This design was run with a modified .lib file in place of the original IHP SG13G2 PDK's. Gate delays, capacitances and power were changed (see the excerpt below), so these are not the results of the original IHP SG13G2. The PDK's .lef, .gds and wire RC files are unchanged.

<file path="config.mk">
export PLATFORM = ihp-sg13g2
export DESIGN_NAME = exec_stage
export DESIGN_NICKNAME = d
export VERILOG_FILES = /design/src/rtl/exec_stage.sv
export SDC_FILE = /design/constraint.sdc
export NUM_CORES = 1
export LEC_CHECK = 0
export ABC_AREA = 0
export BUFFER_PORTS_ARGS = -buffer_cell sg13g2_buf_2
export CAP_MARGIN = 5
export CELL_PAD_IN_SITES_DETAIL_PLACEMENT = 1
export CELL_PAD_IN_SITES_GLOBAL_PLACEMENT = 1
export CORE_AREA = 20 20 252 255
export CTS_CLUSTER_DIAMETER = 200
export CTS_CLUSTER_SIZE = 7
export DETAILED_ROUTE_END_ITERATION = 6
export DIE_AREA = 0 0 272 275
export LIB_FILES = /design/modified/sg13g2_stdcell_typ_1p20V_25C.lib
export PLACE_DENSITY_LB_ADDON = 0.1
export SYNTH_ARGS = -nofsm -noshare
export SYNTH_HDL_FRONTEND = slang
export SYNTH_SLANG_ARGS = --single-unit
export TNS_END_PERCENT = 50
</file>
<file path="constraint.sdc">
create_clock -name clk -period 4.3 [get_ports clk]
set_input_delay 1.075 -clock clk [delete_from_list [all_inputs] [get_ports clk]]
set_output_delay 1.075 -clock clk [all_outputs]
set_load 0.02 [all_outputs]
</file>
<file path="src/rtl/exec_stage.sv">
// Execute stage: single-cycle ALU ops and compares, bit-serial shifts,
// valid/ready handshake on both sides, flush and asynchronous reset.
module exec_stage #(
    parameter int XLEN = 32
) (
    input  logic            clk,
    input  logic            rst,
    input  logic            in_valid,
    output logic            in_ready,
    input  logic [2:0]      alu_mode,
    input  logic [1:0]      eval_mode,
    input  logic            sign_ext,
    input  logic [1:0]      in1_sel,
    input  logic [1:0]      in2_sel,
    input  logic            out_sel,
    input  logic [XLEN-1:0] rs1_val,
    input  logic [XLEN-1:0] rs2_val,
    input  logic [XLEN-1:0] imm,
    input  logic [XLEN-1:0] pc,
    input  logic            flush,
    output logic            out_valid,
    input  logic            out_ready,
    output logic [XLEN-1:0] result,
    output logic            eval_out,
    output logic            busy
);
    localparam logic [2:0] ALU_ADD = 3'd0, ALU_SUB = 3'd1, ALU_XOR = 3'd2, ALU_OR  = 3'd3,
                           ALU_AND = 3'd4, ALU_SLL = 3'd5, ALU_SRL = 3'd6, ALU_SRA = 3'd7;
    localparam logic [1:0] EVAL_EQ = 2'd0, EVAL_NEQ = 2'd1, EVAL_LT = 2'd2, EVAL_GE = 2'd3;
    localparam logic [1:0] ALU_IN1_RS1 = 2'd0, ALU_IN1_PC  = 2'd1, ALU_IN1_0 = 2'd2;
    localparam logic [1:0] ALU_IN2_RS2 = 2'd0, ALU_IN2_IMM = 2'd1, ALU_IN2_4 = 2'd2;
    localparam logic       ALU_OUT_EVAL = 1'b1;

    typedef enum logic [1:0] {IDLE, SHIFT, DONE} state_t;

    state_t          state;
    logic [4:0]      cnt;
    logic [XLEN-1:0] shreg;
    logic [2:0]      sh_op;
    logic            sh_sel_eval;
    logic            sh_eval;

    logic [XLEN-1:0] op_a, op_b, alu_val, imm_res, sh_next;
    logic [XLEN:0]   a_ext, b_ext, diff;
    logic            eq, lt, eval, is_shift, accept;
    logic [4:0]      shamt;

    assign in_ready = !flush && (state == IDLE || (state == DONE && out_ready));
    assign accept   = in_valid && in_ready;
    assign busy     = (state != IDLE);
    assign shamt    = op_b[4:0];

    always_comb begin
        case (in1_sel)
            ALU_IN1_RS1: op_a = rs1_val;
            ALU_IN1_PC:  op_a = pc;
            ALU_IN1_0:   op_a = '0;
            default:     op_a = '0;
        endcase
        case (in2_sel)
            ALU_IN2_RS2: op_b = rs2_val;
            ALU_IN2_IMM: op_b = imm;
            ALU_IN2_4:   op_b = XLEN'(4);
            default:     op_b = '0;
        endcase

        // Compares share the subtractor; bit XLEN of the widened difference is the less-than flag
        a_ext = {sign_ext & op_a[XLEN-1], op_a};
        b_ext = {sign_ext & op_b[XLEN-1], op_b};
        diff  = a_ext - b_ext;
        lt    = diff[XLEN];
        eq    = (op_a == op_b);
        case (eval_mode)
            EVAL_EQ:  eval = eq;
            EVAL_NEQ: eval = !eq;
            EVAL_LT:  eval = lt;
            default:  eval = !lt;
        endcase

        is_shift = (alu_mode == ALU_SLL) || (alu_mode == ALU_SRL) || (alu_mode == ALU_SRA);
        case (alu_mode)
            ALU_SUB: alu_val = diff[XLEN-1:0];
            ALU_XOR: alu_val = op_a ^ op_b;
            ALU_OR:  alu_val = op_a | op_b;
            ALU_AND: alu_val = op_a & op_b;
            ALU_SLL, ALU_SRL, ALU_SRA: alu_val = op_a;
            default: alu_val = op_a + op_b;
        endcase
        imm_res = (out_sel == ALU_OUT_EVAL) ? {{(XLEN-1){1'b0}}, eval} : alu_val;

        case (sh_op)
            ALU_SLL: sh_next = shreg << 1;
            ALU_SRL: sh_next = shreg >> 1;
            default: sh_next = {shreg[XLEN-1], shreg[XLEN-1:1]};
        endcase
    end

    always_ff @(posedge clk or posedge rst) begin
        if (rst) begin
            state       <= IDLE;
            out_valid   <= 1'b0;
            result      <= '0;
            eval_out    <= 1'b0;
            cnt         <= '0;
            shreg       <= '0;
            sh_op       <= ALU_ADD;
            sh_sel_eval <= 1'b0;
            sh_eval     <= 1'b0;
        end else if (flush) begin
            state     <= IDLE;
            out_valid <= 1'b0;
            cnt       <= '0;
        end else begin
            case (state)
                SHIFT: begin
                    shreg <= sh_next;
                    cnt   <= cnt - 5'd1;
                    if (cnt == 5'd1) begin
                        state     <= DONE;
                        out_valid <= 1'b1;
                        eval_out  <= sh_eval;
                        result    <= sh_sel_eval ? {{(XLEN-1){1'b0}}, sh_eval} : sh_next;
                    end
                end
                default: begin
                    if (accept) begin
                        if (is_shift && shamt != 5'd0) begin
                            state       <= SHIFT;
                            out_valid   <= 1'b0;
                            cnt         <= shamt;
                            shreg       <= op_a;
                            sh_op       <= alu_mode;
                            sh_sel_eval <= (out_sel == ALU_OUT_EVAL);
                            sh_eval     <= eval;
                        end else begin
                            state     <= DONE;
                            out_valid <= 1'b1;
                            eval_out  <= eval;
                            result    <= imm_res;
                        end
                    end else if (state == DONE && out_ready) begin
                        state     <= IDLE;
                        out_valid <= 1'b0;
                    end
                end
            endcase
        end
    end
endmodule

</file>
<file path="ihp-sg13g2_excerpts/config.mk">
# From ihp-sg13g2/config.mk (excerpt)
# A value set with ?= is a default, which the design's own settings replace.
export DONT_USE_CELLS += \
sg13g2_lgcp_1 \
sg13g2_sighold \
sg13g2_slgcp_1 \
sg13g2_dfrbp_2
export CORE_MARGIN ?= 17.5
export PLACE_DENSITY ?= 0.65
export MIN_ROUTING_LAYER    ?= Metal2
export MAX_ROUTING_LAYER    ?= Metal5
</file>
<file path="ihp-sg13g2_excerpts/tech.lef">
# From ihp-sg13g2/lef/sg13g2_tech.lef (excerpt)
LAYER Metal2
  TYPE ROUTING ;
  DIRECTION VERTICAL ;
  PITCH 0.48 ;
  WIDTH 0.20 ;
END Metal2
LAYER Metal3
  TYPE ROUTING ;
  DIRECTION HORIZONTAL ;
  PITCH 0.42 ;
  WIDTH 0.20 ;
END Metal3
LAYER Metal4
  TYPE ROUTING ;
  DIRECTION VERTICAL ;
  PITCH 0.48 ;
  WIDTH 0.20 ;
END Metal4
LAYER Metal5
  TYPE ROUTING ;
  DIRECTION HORIZONTAL ;
  PITCH 0.42 ;
  WIDTH 0.20 ;
END Metal5
# From ihp-sg13g2/lef/sg13g2_stdcell.lef (excerpt)
SITE CoreSite
  CLASS CORE ;
  SIZE 0.48 BY 3.78 ;
END CoreSite
</file>
<file path="ihp-sg13g2_excerpts/setRC.tcl">
# From ihp-sg13g2/setRC.tcl (excerpt)
# kohm/um and pF/um, for estimates until the routed wires are extracted.
set_layer_rc -layer Metal2 -resistance 2.53519E-03 -capacitance 1.69121E-04
set_layer_rc -layer Metal3 -resistance 1.54329E-03 -capacitance 1.82832E-04
set_layer_rc -layer Metal4 -resistance 6.31424E-04 -capacitance 1.66454E-04
set_layer_rc -layer Metal5 -resistance 6.84051E-04 -capacitance 8.57431E-05
set_wire_rc -signal -resistance 2.07259E-03 -capacitance 1.73072E-04
set_wire_rc -clock -resistance 2.48603E-03 -capacitance 1.44812E-04
</file>
<file path="ihp-sg13g2_excerpts/modified/cells.lib">
/* modified .lib: these are not the original PDK's values */
/* Excerpt of the modified library that the flow read. It holds, for a selection of cell families,
   the type with the most total area after synthesis of the first run. Some cells of the worst setup
   path after synthesis of the first run are included. Some of that path's arcs have their delay
   table, with only the index points near the path's slews and loads. Where several tables fit an
   arc's edges, the slowest sets its delay; tables that set no delay on this path are left out.
   Further tables are examples, with their first few index points only. Other cells, attributes and
   tables are omitted. */
/* /design/modified/sg13g2_stdcell_typ_1p20V_25C.lib (modified) */
library (sg13g2_stdcell_typ_1p20V_25C) {
  delay_model : table_lookup;
  capacitive_load_unit (1,pf);
  leakage_power_unit : "1pW";
  time_unit : "1ns";
  voltage_unit : "1V";
  input_threshold_pct_fall : 50;
  input_threshold_pct_rise : 50;
  nom_voltage : 1.2;
  output_threshold_pct_fall : 50;
  output_threshold_pct_rise : 50;
  slew_lower_threshold_pct_fall : 20;
  slew_lower_threshold_pct_rise : 20;
  slew_upper_threshold_pct_fall : 80;
  slew_upper_threshold_pct_rise : 80;
  power_lut_template (POWER_7x7ds1) {
    variable_1 : input_transition_time;
    variable_2 : total_output_net_capacitance;
  }
  lu_table_template (TIMING_DELAY_7x7ds1) {
    variable_1 : input_net_transition;
    variable_2 : total_output_net_capacitance;
  }
  power_lut_template (passive_POWER_7x1ds1) {
    variable_1 : input_transition_time;
  }
  cell (sg13g2_a21o_1) {
    area : 12.7008;
    pin (X) {
      direction : "output";
      function : "((A1*A2)+B1)";
      max_capacitance : 0.3;
      timing () {
        related_pin : "A2";
        timing_sense : positive_unate;
        timing_type : combinational;
        when : "!B1";
        cell_rise (TIMING_DELAY_7x7ds1) {
          index_1 ("0.0966, 0.174, 0.3294");
          index_2 ("0.001, 0.0234");
          values ( \
            "0.130881, 0.209703", \
            "0.15781, 0.237847", \
            "0.198435, 0.280659" \
          );
        }
      }
    }
    pin (A1) {
      direction : "input";
      capacitance : 0.00239147;
    }
    pin (A2) {
      direction : "input";
      capacitance : 0.00247046;
    }
    pin (B1) {
      direction : "input";
      capacitance : 0.00231583;
    }
  }
  cell (sg13g2_a21oi_1) {
    area : 9.072;
    cell_leakage_power : 153.399;
    pin (Y) {
      direction : "output";
      function : "!((A1*A2)+B1)";
      max_capacitance : 0.3;
      internal_power () {
        related_pin : "B1";
        rise_power (POWER_7x7ds1) {
          index_1 ("0.0186, 0.0966, 0.174");
          index_2 ("0.001, 0.0234");
          values ( \
            "0.00220478, 0.00264468", \
            "0.00214634, 0.00240001", \
            "0.00229774, 0.00232475" \
          );
        }
      }
    }
    pin (A1) {
      direction : "input";
      capacitance : 0.00265225;
    }
    pin (A2) {
      direction : "input";
      capacitance : 0.00268355;
    }
    pin (B1) {
      direction : "input";
      capacitance : 0.0025329;
    }
  }
  cell (sg13g2_and2_1) {
    area : 9.072;
    cell_leakage_power : 224.304;
    pin (X) {
      direction : "output";
      function : "(A*B)";
      max_capacitance : 0.3;
      timing () {
        related_pin : "B";
        timing_sense : positive_unate;
        timing_type : combinational;
        cell_rise (TIMING_DELAY_7x7ds1) {
          index_1 ("0.0186, 0.0966, 0.174");
          index_2 ("0.001, 0.0234");
          values ( \
            "0.0758249, 0.149486", \
            "0.108907, 0.183413", \
            "0.13146, 0.207248" \
          );
        }
      }
    }
    pin (A) {
      direction : "input";
      capacitance : 0.00203405;
    }
    pin (B) {
      direction : "input";
      capacitance : 0.0020289;
    }
  }
  cell (sg13g2_buf_1) {
    area : 7.2576;
    cell_leakage_power : 164.372;
    pin (X) {
      direction : "output";
      function : "A";
      max_capacitance : 0.3;
    }
    pin (A) {
      direction : "input";
      capacitance : 0.00262553;
    }
  }
  cell (sg13g2_buf_8) {
    area : 23.5872;
    pin (X) {
      direction : "output";
      function : "A";
      max_capacitance : 2.4;
      timing () {
        related_pin : "A";
        timing_sense : positive_unate;
        timing_type : combinational;
        cell_rise (TIMING_DELAY_7x7ds1) {
          index_1 ("0.0186, 0.0966");
          index_2 ("0.001, 0.1872");
          values ( \
            "0.0860404, 0.198215", \
            "0.144265, 0.25825" \
          );
        }
      }
    }
    pin (A) {
      direction : "input";
      capacitance : 0.0099363;
    }
  }
  cell (sg13g2_dfrbpq_1) {
    area : 48.9888;
    cell_leakage_power : 648.355;
    pin (Q) {
      direction : "output";
      function : "IQ";
      max_capacitance : 0.3;
      timing () {
        related_pin : "CLK";
        timing_sense : non_unate;
        timing_type : rising_edge;
        cell_rise (TIMING_DELAY_7x7ds1) {
          index_1 ("0.0186, 0.0966");
          index_2 ("0.001, 0.0234, 0.039");
          values ( \
            "0.217274, 0.307963, 0.368172", \
            "0.269497, 0.360986, 0.421356" \
          );
        }
      }
    }
    pin (CLK) {
      direction : "input";
      capacitance : 0.0025758;
      internal_power () {
        rise_power (passive_POWER_7x1ds1) {
          index_1 ("0.0186, 0.0966");
          values ( \
            "0.0156865, 0.0151379" \
          );
        }
      }
    }
    pin (D) {
      direction : "input";
      capacitance : 0.00132025;
    }
    pin (RESET_B) {
      direction : "input";
      capacitance : 0.00473059;
    }
    ff (IQ,IQN) {
      clear : "RESET_B'";
      clocked_on : "CLK";
      next_state : "D";
    }
  }
  cell (sg13g2_inv_1) {
    area : 5.4432;
    cell_leakage_power : 86.9444;
    pin (Y) {
      direction : "output";
      function : "!(A)";
      max_capacitance : 0.3;
      timing () {
        related_pin : "A";
        timing_sense : negative_unate;
        timing_type : combinational;
        cell_rise (TIMING_DELAY_7x7ds1) {
          index_1 ("0.0186, 0.0966, 0.174");
          index_2 ("0.001, 0.0234, 0.039");
          values ( \
            "0.034343, 0.141778, 0.213989", \
            "0.0665218, 0.212723, 0.287811", \
            "0.082597, 0.26892, 0.352766" \
          );
        }
      }
    }
    pin (A) {
      direction : "input";
      capacitance : 0.00266673;
    }
  }
  cell (sg13g2_mux2_1) {
    area : 18.144;
    cell_leakage_power : 455.727;
    pin (X) {
      direction : "output";
      function : "(!S*A0)+(S*A1)";
      max_capacitance : 0.3;
      timing () {
        related_pin : "S";
        timing_sense : negative_unate;
        timing_type : combinational;
        when : "(A0 * !A1)";
        cell_rise (TIMING_DELAY_7x7ds1) {
          index_1 ("0.0186, 0.0966, 0.174");
          index_2 ("0.001, 0.0234, 0.039");
          values ( \
            "0.131741, 0.210677, 0.260475", \
            "0.169704, 0.248758, 0.298573", \
            "0.193313, 0.272338, 0.322063" \
          );
        }
      }
      internal_power () {
        related_pin : "S";
        rise_power (POWER_7x7ds1) {
          index_1 ("0.0186, 0.0966");
          index_2 ("0.001, 0.0234, 0.039");
          values ( \
            "0.0108921, 0.0113488, 0.0113818", \
            "0.0107825, 0.0112161, 0.0112862" \
          );
        }
      }
    }
    pin (A0) {
      direction : "input";
      capacitance : 0.00261372;
    }
    pin (A1) {
      direction : "input";
      capacitance : 0.00271153;
    }
    pin (S) {
      direction : "input";
      capacitance : 0.00474729;
    }
  }
  cell (sg13g2_nand2_1) {
    area : 7.2576;
    cell_leakage_power : 134.868;
    pin (Y) {
      direction : "output";
      function : "!(A*B)";
      max_capacitance : 0.3;
    }
    pin (A) {
      direction : "input";
      capacitance : 0.00334768;
    }
    pin (B) {
      direction : "input";
      capacitance : 0.00345462;
    }
  }
  cell (sg13g2_nand4_1) {
    area : 10.8864;
    pin (Y) {
      direction : "output";
      function : "!(A*B*C*D)";
      max_capacitance : 0.3;
      timing () {
        related_pin : "B";
        timing_sense : negative_unate;
        timing_type : combinational;
        cell_fall (TIMING_DELAY_7x7ds1) {
          index_1 ("0.0186, 0.0966");
          index_2 ("0.001, 0.0234");
          values ( \
            "0.123928, 0.433605", \
            "0.168962, 0.489331" \
          );
        }
      }
    }
    pin (A) {
      direction : "input";
      capacitance : 0.00333039;
    }
    pin (B) {
      direction : "input";
      capacitance : 0.00349199;
    }
    pin (C) {
      direction : "input";
      capacitance : 0.00351372;
    }
    pin (D) {
      direction : "input";
      capacitance : 0.00347923;
    }
  }
  cell (sg13g2_nor2_1) {
    area : 7.2576;
    cell_leakage_power : 129.361;
    pin (Y) {
      direction : "output";
      function : "!(A+B)";
      max_capacitance : 0.3;
    }
    pin (A) {
      direction : "input";
      capacitance : 0.00249336;
    }
    pin (B) {
      direction : "input";
      capacitance : 0.00239363;
    }
  }
  cell (sg13g2_nor4_2) {
    area : 21.7728;
    pin (Y) {
      direction : "output";
      function : "!(A+B+C+D)";
      max_capacitance : 0.6;
      timing () {
        related_pin : "B";
        timing_sense : negative_unate;
        timing_type : combinational;
        cell_rise (TIMING_DELAY_7x7ds1) {
          index_1 ("0.0186, 0.0966");
          index_2 ("0.001, 0.0468");
          values ( \
            "0.164923, 0.590874", \
            "0.204247, 0.632257" \
          );
        }
      }
    }
    pin (A) {
      direction : "input";
      capacitance : 0.00472228;
    }
    pin (B) {
      direction : "input";
      capacitance : 0.00468807;
    }
    pin (C) {
      direction : "input";
      capacitance : 0.00465109;
    }
    pin (D) {
      direction : "input";
      capacitance : 0.00453786;
    }
  }
  cell (sg13g2_o21ai_1) {
    area : 9.072;
    cell_leakage_power : 145.636;
    pin (Y) {
      direction : "output";
      function : "!((A1+A2)*B1)";
      max_capacitance : 0.3;
      timing () {
        related_pin : "A2";
        timing_sense : negative_unate;
        timing_type : combinational;
        cell_rise (TIMING_DELAY_7x7ds1) {
          index_1 ("0.0186, 0.0966");
          index_2 ("0.001, 0.0234");
          values ( \
            "0.0836318, 0.309401", \
            "0.125693, 0.360349" \
          );
        }
      }
    }
    pin (A1) {
      direction : "input";
      capacitance : 0.0032704;
    }
    pin (A2) {
      direction : "input";
      capacitance : 0.00324038;
    }
    pin (B1) {
      direction : "input";
      capacitance : 0.00311334;
    }
  }
  cell (sg13g2_or3_1) {
    area : 12.7008;
    cell_leakage_power : 131.677;
    pin (X) {
      direction : "output";
      function : "(A+B+C)";
      max_capacitance : 0.3;
      timing () {
        related_pin : "A";
        timing_sense : positive_unate;
        timing_type : combinational;
        cell_rise (TIMING_DELAY_7x7ds1) {
          index_1 ("0.0186, 0.0966, 0.174");
          index_2 ("0.001, 0.0234");
          values ( \
            "0.0735943, 0.150705", \
            "0.120204, 0.197764", \
            "0.151892, 0.230697" \
          );
        }
      }
    }
    pin (A) {
      direction : "input";
      capacitance : 0.00272394;
    }
    pin (B) {
      direction : "input";
      capacitance : 0.00265401;
    }
    pin (C) {
      direction : "input";
      capacitance : 0.00252323;
    }
  }
  cell (sg13g2_xnor2_1) {
    area : 14.5152;
    cell_leakage_power : 210.348;
    pin (Y) {
      direction : "output";
      function : "!(A^B)";
      max_capacitance : 0.3;
      timing () {
        related_pin : "B";
        timing_sense : positive_unate;
        timing_type : combinational;
        when : "A";
        cell_rise (TIMING_DELAY_7x7ds1) {
          index_1 ("0.0186, 0.0966, 0.174");
          index_2 ("0.001, 0.0234");
          values ( \
            "0.135463, 0.268443", \
            "0.199659, 0.335637", \
            "0.242141, 0.379899" \
          );
        }
      }
    }
    pin (A) {
      direction : "input";
      capacitance : 0.00466609;
    }
    pin (B) {
      direction : "input";
      capacitance : 0.0042233;
    }
  }
}
</file>
The following results are with the modified .lib, not the original.
# Use of the excerpt's cells after synthesis of the first run
synth_cell_usage:
  columns: ["lib_cell", "n", "total_area_um2"]
  rows:
  - ["dfrbpq_1", 77, 3772.1]
  - ["mux2_1", 97, 1760.0]
  - ["a21oi_1", 175, 1587.6]
  - ["o21ai_1", 175, 1587.6]
  - ["nor2_1", 176, 1277.3]
  - ["nand2_1", 172, 1248.3]
  - ["buf_1", 122, 885.4]
  - ["xnor2_1", 35, 508.0]
  - ["and2_1", 52, 471.7]
  - ["buf_8", 17, 401.0]
  - ["a21o_1", 25, 317.5]
  - ["inv_1", 36, 196.0]
  - ["nand4_1", 15, 163.3]
  - ["or3_1", 8, 101.6]
  - ["nor4_2", 3, 65.3]
  - ["types not in the excerpt (24)", 364, 4195.2]
  - ["all cells", 1549, 18538.0]

# Worst setup path after synthesis of the first run, arc by arc
# Ideal clock, no wire load.
synth_path_start:
  path_type: "input port to flip-flop"
  port_arrival_ns: 1.0750
synth_arcs:
  columns: ["lib_cell", "arc", "edges", "input_slew_ns", "fanout", "load_cap_pF", "cell_delay_ns", "t_out_ns"]
  rows:
  - ["buf_16", "A->X", "fall->fall", 0.0000, 6, 0.0430, 0.0950, 1.1700]
  - ["mux2_1", "S->X", "fall->rise", 0.0360, 1, 0.0031, 0.1476, 1.3176]
  - ["buf_2", "A->X", "rise->rise", 0.0358, 4, 0.0121, 0.1253, 1.4429]
  - ["and2_1", "B->X", "rise->rise", 0.0572, 1, 0.0101, 0.1223, 1.5652]
  - ["buf_8", "A->X", "rise->rise", 0.0593, 7, 0.0230, 0.1298, 1.6950]
  - ["xnor2_1", "B->Y", "rise->rise", 0.0413, 1, 0.0031, 0.1666, 1.8616]
  - ["buf_2", "A->X", "rise->rise", 0.1310, 5, 0.0172, 0.1998, 2.0614]
  - ["nand4_1", "B->Y", "rise->fall", 0.0776, 1, 0.0027, 0.1818, 2.2433]
  - ["a22oi_1", "A2->Y", "fall->rise", 0.1366, 1, 0.0031, 0.1267, 2.3700]
  - ["buf_2", "A->X", "rise->rise", 0.0833, 4, 0.0128, 0.1623, 2.5323]
  - ["nand2_1", "A->Y", "rise->fall", 0.0619, 1, 0.0048, 0.1051, 2.6374]
  - ["nor3_2", "A->Y", "fall->rise", 0.0819, 3, 0.0118, 0.2153, 2.8527]
  - ["nor3_2", "A->Y", "rise->fall", 0.1838, 3, 0.0099, 0.1456, 2.9983]
  - ["nor4_2", "B->Y", "fall->rise", 0.0951, 5, 0.0132, 0.3171, 3.3154]
  - ["a221oi_1", "A1->Y", "rise->fall", 0.2716, 2, 0.0046, 0.1732, 3.4886]
  - ["a221oi_1", "A2->Y", "fall->rise", 0.1333, 1, 0.0031, 0.1970, 3.6856]
  - ["buf_2", "A->X", "rise->rise", 0.1246, 3, 0.0094, 0.1778, 3.8634]
  - ["xnor2_1", "B->Y", "rise->rise", 0.0549, 1, 0.0026, 0.1747, 4.0381]
  - ["a221oi_1", "B1->Y", "rise->fall", 0.1205, 1, 0.0031, 0.1039, 4.1420]
  - ["o21ai_1", "A2->Y", "fall->rise", 0.0820, 1, 0.0025, 0.1335, 4.2755]
  - ["a21o_1", "A2->X", "rise->rise", 0.1041, 1, 0.0028, 0.1398, 4.4154]
  - ["a22oi_1", "B1->Y", "rise->fall", 0.0352, 1, 0.0013, 0.0513, 4.4666]
synth_path_end:
  arrival_time_ns: 4.4666
  required_ns: 4.1146
  slack_ns: -0.3520

The following results are with the modified .lib, not the original.
==> qor.log, run 1 <==
qor: outcome.status finished, violations left
qor: outcome.failed_checks fanout limit, setup timing
qor: critical_path.cp_data_required_time 4.61 ns
qor: routing.detail_route.drc_violations 0
qor: finish.fillerInstances 4129
qor: power_and_ir_drop.cellLeakagePower 2930 nW
qor: logic_synthesis.ys_seq_area_share 20.3%
qor: critical_path.critical_path.top_delay_family compound AO/OA/AOI/OAI gates
qor: global_route.wire_length_of_the_first_global_routing_pass 101000 um
qor: die.die-height 275 um
qor: sta.final.period_utilization 108%
qor: clock_network.clk_latency 0.53 ns
qor: clock_network.clk_pin_slew 0.05 ns
qor: routing.via_count 13300
qor: die.core.rowCount 61
qor: power_and_ir_drop.worst_case_vdd_ir_drop 0.00300 V
qor: clock_network.root_buffer buf_8
qor: die.die_wd 272 um
qor: finish.n_antenna_cell 0
qor: logic_synthesis.synth-warning-count 1
qor: finish.post_route_cells_drive_above_1_share 17.7%
qor: critical_path.ff2ff_setup_slack 1.41 ns
qor: routing.viasPerCell 6.18
qor: global_route.antenna_found_initial 0
qor: critical_path.timing.critical_path.cells buf_16, buf_8, buf_16, mux2_2, nand4_1, buf_1, nor2_2, o21ai_1, nand2_2, a21oi_2, buf_1, buf_1, o21ai_1, a21oi_2, buf_8, o21ai_1, a21oi_1, nor2_2, a21oi_2, mux2_1, xnor2_1, o21ai_1, nand4_1
qor: sta.worst_pin_slew 0.553 ns
qor: logic_synthesis.synth_fp_nets 1693
qor: critical_path.timing.critical_path.arrival 4.96 ns
qor: critical_path.worst_path_most_repeated_cell o21ai_1
qor: critical_path.criticalPathCategory in -> reg
qor: clock_network.holdBufCountCts 0
qor: routing.drt-wirelength-per-cell 31.7 um
qor: logic_synthesis.ys_ff_latch 77
qor: die.design.portCount 180
qor: place.placement.setup.worst_slack -1.48 ns
qor: critical_path.critical_path_buf_inv_count 7
qor: finish.final_instance_area 24500 um2
qor: critical_path.worst_path_largest_cell_delay 0.31 ns
qor: critical_path.worstPathMaxFanout 8
qor: sta.setup_repair_after_global_routing_missed_its_margin yes
qor: clock_network.clock_buffers_created_by_tritoncts 17
qor: routing.drt_pre_antenna_iters 4
qor: logic_synthesis.ys_dominant_reg_cell dfrbpq_1
qor: power_and_ir_drop.total_power 4.11 mW
qor: clock_network.cts_tree built
qor: critical_path.worst_setup_path_end_kind flip-flop
qor: global_route.grt_pass1_vias 14100
qor: routing.drtIter0Drc 592
qor: finish.most_common_cell_after_layout_fill_and_taps_aside buf_1
qor: routing.route.antenna.remaining_nets 0
qor: logic_synthesis.avg_inst_size_synth 12.0 um2
qor: flow_run.drv_cap 0
qor: sta.drv_fanout 1
qor: power_and_ir_drop.power_density 168 nW/um2
qor: place.port_buffers 179
qor: logic_synthesis.syn_area 18500 um2
qor: hold_path.hold_path.class reg -> reg
qor: clock_network.cts_max_level 4
qor: finish.layout.core_utilization 45.9%
qor: clock_network.count_of_clock_tree_sinks 77
qor: critical_path.critical-path-slowest-cell nand4_1
qor: critical_path.setup.worst_path.start_class input port
qor: die.core_area 53500 um2
qor: finish.num-nets-final 2294
qor: sta.final_critical_path_setup_slack -0.357 ns
qor: finish.final_cell_mix 491 x buf_1, 226 x buf_2, 175 x o21ai_1, 168 x nor2_1, 162 x nand2_1
qor: sta.achievable-frequency 215 MHz
qor: sta.fin_worst_skew 0.0103 ns
qor: logic_synthesis.synth.lib_cells_used.distinct 39
qor: sta.slew_headroom 77.9%
qor: place.place_hpwl 57300 um
qor: place.post_dp_cell_area 22500 um2
qor: sta.hold_viol_final 0
qor: sta.final-setup-viol-count 22
qor: finish.syn2layout_area_growth 32.4%
qor: global_route.grtUsageTotal 11.7%
qor: global_route.global_route.overflow_total 0
qor: die.effective_utilization_at_floorplan 34.7%
qor: global_route.grt_start_max_net_pins 17
qor: routing.wl 68300 um
qor: sta.finalCriticalPeriod 4.66 ns
qor: sta.final_max_tran_viols 0
qor: place.place_congestion 0.545
qor: die.die_footprint 74800 um2
qor: logic_synthesis.postSynthCellCount 1549
qor: clock_network.clock_tree.buffer_depth 2
qor: die.tapCellCount 0
[cell type report]
cell class,instances,area [um2],share of cell area (%)
flip-flops and latches,77,3770,15.4
clock inverters,3,16.3,0.0665
repair buffers,762,6770,27.6
multi-input cells,1254,13000,52.8
inverters,38,267,1.09
clock buffers,17,749,3.05
[registers in the layout, summed over array words and instances (netlist names)]
| register | cells |
|---|---|
| result | 32 |
| shreg | 32 |
| cnt | 5 |
| sh_op | 3 |
| eval_out | 1 |
| out_valid | 1 |
| sh_eval | 1 |
| sh_sel_eval | 1 |
| state | 1 |
[kinds of logic (layout without fill, tap and decap cells)]
kind of cell              Yosys count  after routing  synth area share, %
AOI/OAI and AO/OA                 477            477                 26.0
and+or+nand+nor                   631            631                 29.0
xor gates and xnor gates           46             46                 3.60
buffers and inverters             218            820                 11.2
muxes                             100            100                 9.82
DFF                                77             77                 20.3
[metal layers]
metal	track usage [%]	wire, um	part of all wire [%]	vias to the layer above
Metal4	0.216	1900	2.8	2
Metal3	20.3	32700	48	243
Metal1	-	-	-	6661
Metal5	0	19	0.028	-
Metal2	26.6	33600	49	6383
[final timing paths]
check,depth (start not counted),to,from
worst min register to register,1,shreg[0],shreg[0]
worst max register to register,7,result[20],out_valid
max in group asynchronous,4,result[21],rst
worst max-delay path,23,result[16],in2_sel[0]
worst min-delay path,1,shreg[0],shreg[0]
min in group asynchronous,2,result[1],rst
[metrics by stage]
stage	setup TNS (ns)	hold WS [ns]	cells
2_1_floorplan	-1.79	0.388	1549
3_3_place_gp	-33.01	0.408	2057
6_report	-5.15	0.436	2151
5_1_grt	-11.69	0.451	2151
3_5_place_dp	-45.50	0.417	2059
4_1_cts	-4.36	0.438	2129
[power breakdown]
group | total (mW) | internal [mW] | switching, mW
Sequential | 1.84 | 1.74 | 0.100
Clock | 0.972 | 0.702 | 0.267
Combinational | 1.30 | 0.618 | 0.686
Total | 4.11 | 3.06 | 1.05
[worst reg2reg max path, delay by kind of cell (launching register included)]
| family | cells | stage delay (ns) |
|---|---|---|
| buffers and inverters | 3 | 1.05 |
| AO/OA/AOI/OAI | 2 | 0.46 |
| AND/OR/NAND/NOR | 2 | 0.87 |
| flip-flops | 1 | 0.33 |
[what timing repair did]
item / 4_1_cts / 5_1_grt
gates resized for setup: 67 / 50
cloned: 0 / 0
pin swaps: 70 / 89
setup endpoints to repair: 34 / 62
setup buffers: 51 / 32
[Yosys cell counts (6+ instances only)]
cell type / number / area [um2]
xor2_1: 11 / 160
a21o_1: 25 / 318
nand2_2: 19 / 207
buf_4: 11 / 160
nor3_1: 43 / 390
dfrbpq_1: 77 / 3770
o21ai_1: 175 / 1590
buf_8: 17 / 401
buf_2: 26 / 236
xnor2_1: 35 / 508
nand2b_1: 39 / 354
nor4_1: 12 / 131
a21oi_1: 175 / 1590
buf_1: 122 / 885
nand3_1: 31 / 281
or4_1: 6 / 87.1
inv_1: 36 / 196
nand4_1: 15 / 163
or2_1: 11 / 99.8
nand2_1: 172 / 1250
and2_1: 52 / 472
a22oi_1: 40 / 434
nand3b_1: 8 / 102
nor2_1: 176 / 1280
mux2_1: 97 / 1760
and3_1: 6 / 76.2
or3_1: 8 / 102
a221oi_1: 58 / 842
nor2b_1: 20 / 181
(Power assumes the default switching activity.)
==> run 2: changes to the inputs <==
- BUFFER_PORTS_ARGS: -buffer_cell sg13g2_buf_2 -> not set
- CELL_PAD_IN_SITES_DETAIL_PLACEMENT: 1 -> 0
- DONT_BUFFER_PORTS: not set -> 1
The following results are with the modified .lib, not the original.
==> run 2 against run 1 <==
Against the previous run: the flow still finishes with violations (fanout limit, setup timing); critical path depth shrank 6; largest cell class unchanged; clock power grew 0.7%; global-route usage decreased by 1.1 points; cell count decreased by 14%; combinational power down 22%; highest routed layer unchanged; clock skew is 0.0049 ns higher; maximum frequency up 3.7%; via count is 10% lower; wire length is 10% lower; die area unchanged; setup slack improved by 0.17 ns; critical path type unchanged; power fell by 5.4%.
==> qor.log, run 2 (same netlist as run 1, synthesis figures left out) <==
qor: finish.syn2layout_area_growth 16.5%
qor: finish.final_cell_mix 400 x buf_1, 175 x o21ai_1, 172 x nor2_1, 166 x nand2_1, 165 x a21oi_1
qor: critical_path.timing.critical_path.arrival 4.83 ns
qor: routing.via_count 11900
qor: clock_network.cts_tree built
qor: critical_path.ff2ff_setup_slack 1.31 ns
qor: die.tapCellCount 0
qor: die.effective_utilization_at_floorplan 34.7%
qor: power_and_ir_drop.cellLeakagePower 3530 nW
qor: critical_path.cp_data_required_time 4.64 ns
qor: outcome.status finished, violations left
qor: finish.num-nets-final 2003
qor: sta.hold-worst-slack 0.421 ns
qor: die.core_area 53500 um2
qor: die.die_footprint 74800 um2
qor: die.core.rowCount 61
qor: finish.fillerInstances 3636
qor: routing.drtIter0Drc 619
qor: finish.post_route_cells_drive_above_1_share 8.60%
qor: finish.top_regs result x32, shreg x32, cnt x5
qor: sta.final_critical_path_setup_slack -0.190 ns
qor: clock_network.count_of_clock_tree_sinks 77
qor: clock_network.clock_tree.buffer_depth 2
qor: routing.routedLengthmetal2 28200 um
qor: critical_path.timing.critical_path.cells mux2_1, a221oi_1, or2_1, nand4_1, a22oi_1, nand2_2, nor3_2, buf_8, nor3_2, nor4_2, buf_2, a221oi_1, nor3_2, xor2_1, a22oi_1, o21ai_1, a22oi_1
qor: power_and_ir_drop.total_power 3.89 mW
qor: sta.slew_headroom 60.8%
qor: hold_path.hold_path.class reg -> reg
qor: clock_network.clk_pin_slew 0.05 ns
qor: power_and_ir_drop.power_density 180 nW/um2
qor: sta.achievable-frequency 223 MHz
qor: finish.most_common_cell_after_layout_fill_and_taps_aside buf_1
qor: routing.drt-wirelength-per-cell 32.9 um
qor: outcome.failed_checks fanout limit, setup timing
qor: critical_path.worst_setup_path_end_kind flip-flop
qor: routing.detail_route.drc_violations 0
qor: sta.final-setup-viol-count 12
qor: place.port_buffers 0
qor: finish.n_antenna_cell 0
qor: sta.timing.setup.tns -0.955 ns
qor: global_route.antenna_found_initial 0
qor: critical_path.worstPathMaxFanout 38
qor: sta.setup_repair_after_global_routing_missed_its_margin yes
qor: routing.drt_pre_antenna_iters 4
qor: place.placement.setup.worst_slack -0.886 ns
qor: finish.instances_no_fill 1860
qor: sta.final_max_tran_viols 0
qor: clock_network.holdBufCountCts 0
qor: critical_path.critical_path.top_delay_family simple AND/OR/NAND/NOR gates
qor: flow_run.drv_cap 0
qor: critical_path.criticalPathCategory in -> reg
qor: global_route.wire_length_of_the_first_global_routing_pass 89400 um
qor: routing.metal4_wirelength 1760 um
qor: critical_path.critical-path-slowest-cell nor3_2
qor: sta.final.period_utilization 104%
qor: clock_network.root_buffer buf_8
qor: routing.dr.max_layer_used Metal5
qor: global_route.global_route.overflow_total 0
qor: clock_network.clock_buffers_created_by_tritoncts 17
qor: clock_network.clk_latency 0.53 ns
qor: global_route.grtUsageTotal 10.5%
qor: die.design.portCount 180
qor: routing.viasPerCell 6.40
qor: global_route.grt_pass1_vias 12400
qor: sta.hold_viol_final 0
qor: sta.fin_worst_skew 0.0152 ns
qor: clock_network.cts_max_level 4
qor: critical_path.setup.worst_path.start_class input port
qor: die.die_wd 272 um
qor: routing.detailroute.wirelength.metal3 31200 um
qor: finish.final_instance_area 21600 um2
qor: critical_path.critical_path_buf_inv_count 2
qor: critical_path.worst_path_largest_cell_delay 0.40 ns
qor: sta.worst_pin_slew 0.984 ns
qor: place.post_dp_cell_area 20300 um2
qor: power_and_ir_drop.worst_case_vdd_ir_drop 0.00289 V
qor: sta.drv_fanout 1
qor: place.dp.cells 1814
qor: routing.route.antenna.remaining_nets 0
qor: sta.finalCriticalPeriod 4.49 ns
qor: place.place_hpwl 50500 um
qor: place.place_congestion 0.551
qor: routing.wl 61200 um
qor: global_route.grt_start_max_net_pins 52
qor: finish.layout.core_utilization 40.4%
qor: die.die-height 275 um
run 2: timing repair:
item                                    4_1_cts  5_1_grt
pin swaps                                    24       51
setup buffers                                15       13
resized for setup                            16       28
endpoints found under the setup margin       14       28
run 2: worst reg2reg max path: stages (launching register included):
cell and delay [ns]:
dfrbpq_1 0.38, nand2b_1 0.37, buf_1 0.27, a21oi_1 0.15
nor2_1 0.09, o21ai_1 0.15, buf_8 0.26, buf_8 0.13
buf_2 0.26, buf_1 0.25, buf_2 0.25, nand2_1 0.14
o21ai_1 0.08
run 2: path summary, 6_finish.rpt:
check / startpoint / endpoint / cells past startpoint
setup / recovery: in1_sel[0] / result[29] / 17
hold / removal: cnt[4] / cnt[4] / 2
setup reg to reg: out_valid / result[15] / 12
hold reg to reg: cnt[4] / cnt[4] / 2
max in group asynchronous: rst / result[7] / 3
min in group asynchronous: rst / result[31] / 1
run 2: final cells by class:
type	count	area (um2)	area share, %
inverters	38	241	1.12
flip-flops and latches	77	3770	17.5
clock inverters	3	16.3	0.0756
clock buffers	17	749	3.47
repair buffers	471	3940	18.3
multi-input cells	1254	12900	59.6
run 2: layer usage:
metal	track usage, %	up-vias
Metal4	0.176	2
Metal5	0	-
Metal3	19.7	249
Metal2	22.3	5574
Metal1	-	6070
run 2: power by group:
part | total (mW) | internal, mW | switching, mW
clock | 0.979 | 0.702 | 0.274
sequential | 1.89 | 1.74 | 0.149
combinational | 1.02 | 0.487 | 0.536
==> run 3: changes to the inputs <==
- CTS_BUF_LIST: not set -> sg13g2_buf_8
The following results are with the modified .lib, not the original.
==> run 3 against run 2 <==
Against the previous run: the run still ends with fanout limit, setup timing unresolved; power decreased by 10%; clock skew decreased by 0.0071 ns; final area decreased by 0.65%; maximum frequency decreased by 4.0%; critical endpoint unchanged.
==> qor.log, run 3 (same netlist as run 1, synthesis figures left out) <==
qor: place.place_hpwl 50500 um
qor: sta.achievable-frequency 214 MHz
qor: clock_network.clock_tree.buffer_depth 2
qor: clock_network.cts_max_level 4
qor: die.die_footprint 74800 um2
qor: die.die-height 275 um
qor: routing.drtIter0Drc 612
qor: clock_network.cts_tree built
qor: die.die_wd 272 um
qor: sta.final-setup-viol-count 18
qor: routing.detail_route.drc_violations 0
qor: hold_path.hold_path.class reg -> reg
qor: sta.final_critical_path_setup_slack -0.378 ns
qor: routing.viasPerCell 6.41
qor: die.effective_utilization_at_floorplan 34.7%
qor: die.tapCellCount 0
qor: routing.routedLengthmetal2 28200 um
qor: outcome.status finished, violations left
qor: finish.n_antenna_cell 0
qor: finish.syn2layout_area_growth 15.7%
qor: finish.final_cell_mix 407 x buf_1, 175 x o21ai_1, 169 x nor2_1, 164 x nand2_1, 160 x a21oi_1
qor: power_and_ir_drop.power_density 163 nW/um2
qor: sta.final_max_tran_viols 0
qor: clock_network.clock_buffers_created_by_tritoncts 17
qor: global_route.global_route.overflow_total 0
qor: die.core_area 53500 um2
qor: die.core.rowCount 61
qor: clock_network.clk_latency 0.40 ns
qor: critical_path.worstSetupEndpoint result[29]
qor: sta.slew_headroom 62.6%
qor: critical_path.worstSetupStartpoint in1_sel[0]
qor: global_route.grt_start_max_net_pins 52
qor: routing.detailroute.wirelength.metal3 31200 um
qor: routing.wl 61500 um
qor: clock_network.clk_pin_slew 0.05 ns
qor: critical_path.ff2ff_setup_slack 1.35 ns
qor: critical_path.cp_data_required_time 4.52 ns
qor: die.design.portCount 180
qor: routing.metal4_wirelength 2020 um
qor: power_and_ir_drop.worst_case_vdd_ir_drop 0.00208 V
qor: sta.finalCriticalPeriod 4.68 ns
qor: global_route.use_metal3 19.7%
qor: power_and_ir_drop.power_switching_share 25.9%
qor: outcome.failed_checks fanout limit, setup timing
qor: power_and_ir_drop.clock_power_share 16.5%
qor: global_route.gr-usage-metal2 22.3%
qor: sta.setup_repair_after_global_routing_missed_its_margin yes
qor: power_and_ir_drop.power.share.combinational 29.6%
qor: flow_run.drv_cap 0
qor: routing.drt-wirelength-per-cell 32.9 um
qor: finish.final_instance_area 21500 um2
qor: clock_network.count_of_clock_tree_sinks 77
qor: sta.timing.setup.tns -3.55 ns
qor: global_route.routing_layer_with_the_top_usage_in_global_route Metal2
qor: place.port_buffers 0
qor: place.place_congestion 0.551
qor: power_and_ir_drop.seqPwrFrac 53.9%
qor: critical_path.timing.critical_path.arrival 4.90 ns
qor: global_route.grtUsageTotal 10.5%
qor: critical_path.worst_r2r_startpoint out_valid
qor: clock_network.root_buffer buf_8
qor: global_route.grt_use_metal4 0.199%
qor: place.placement.setup.worst_slack -0.886 ns
qor: sta.worst_pin_slew 0.938 ns
qor: finish.most_common_cell_after_layout_fill_and_taps_aside buf_1
qor: power_and_ir_drop.netSwitchingPower 0.908 mW
qor: global_route.wire_length_of_the_first_global_routing_pass 89500 um
qor: routing.drt_pre_antenna_iters 5
qor: place.post_dp_cell_area 20300 um2
qor: sta.final.period_utilization 109%
qor: finish.top_regs result x32, shreg x32, cnt x5
qor: critical_path.setup.worst_path.start_class input port
qor: critical_path.reg2reg_to result[15]
qor: sta.drv_fanout 1
qor: global_route.grt_pass1_vias 12400
qor: clock_network.holdBufCountCts 0
qor: power_and_ir_drop.cellLeakagePower 3540 nW
qor: critical_path.criticalPathCategory in -> reg
qor: hold_path.min_delay_path_depth 2
qor: critical_path.worstPathMaxFanout 38
qor: global_route.antenna_found_initial 0
qor: critical_path.reg2reg_depth 12
qor: routing.route.antenna.remaining_nets 0
qor: sta.hold_viol_final 0
qor: power_and_ir_drop.internal_power_of_the_cells 2.59 mW
qor: critical_path.worst_setup_path_end_kind flip-flop
qor: sta.fin_worst_skew 0.00818 ns
qor: finish.num-nets-final 2014
qor: finish.post_route_cells_drive_above_1_share 9.46%
qor: routing.via_count 12000
==> run 3: cell types whose count changed in the layout (fill, tap and decap cells not counted), sizes merged <==
cell	previous run	this run
buf	488	499
==> run 3: routing by layer <==
layer | up-vias | share of wire (%)
Metal2 | 5633 | 46
Metal5 | - | 0.065
Metal1 | 6090 | -
Metal3 | 264 | 51
Metal4 | 8 | 3.3
==> run 3: stage by stage <==
step	utilization (%)	power, mW	hold WS (ns)	instances
5_1_grt	40.1	3.66	0.459	1871
4_1_cts	39.5	3.48	0.428	1854
3_5_place_dp	38.1	2.90	0.407	1814
6_report	40.1	3.50	0.421	1871
3_3_place_gp	38.0	2.90	0.394	1812
2_1_floorplan	-	2.58	0.388	1549
==> run 3: worst min-delay path by stage <==
stage	to	from	slack [ns]
2_1_floorplan	cnt[4]	cnt[4]	0.39
6_report	cnt[4]	cnt[4]	0.42
3_5_place_dp	cnt[4]	cnt[4]	0.41
5_1_grt	shreg[0]	shreg[0]	0.46
4_1_cts	cnt[4]	cnt[4]	0.43
3_3_place_gp	cnt[4]	cnt[4]	0.39
==> run 3: repair_timing <==
action | CTS | global route
pin swaps | 42 | 74
gates resized for setup | 28 | 37
setup endpoints to repair | 21 | 34
setup buffers | 22 | 18
==> run 3: critical path: stages <==
cell	delay, ns
mux2_1	0.18
a221oi_1	0.30
or2_1	0.20
nand4_1	0.30
a22oi_1	0.27
nand2_2	0.22
nor3_2	0.21
buf_8	0.21
nor3_2	0.09
nor4_2	0.31
buf_2	0.25
a221oi_1	0.12
nor3_2	0.38
xor2_1	0.35
a22oi_1	0.10
o21ai_1	0.21
a22oi_1	0.10
==> run 3: power by group through the flow <==
stage	Combinational [mW]	Sequential [mW]	Clock (mW)
floorplan	0.710	1.87	0
global placement	0.984	1.91	0
detailed placement	0.985	1.92	0
CTS	1.01	1.89	0.583
global route	1.14	1.91	0.610
finish	1.04	1.89	0.577
==> run 3: final cells by class <==
class / count / area (um2)
Fill cell: 3656 / 32000
Inverter: 38 / 250
Sequential cell: 77 / 3770
Clock inverter: 3 / 16.3
Clock buffer: 17 / 401
Timing Repair Buffer: 482 / 4080
Multi-Input combinational cell: 1254 / 12900
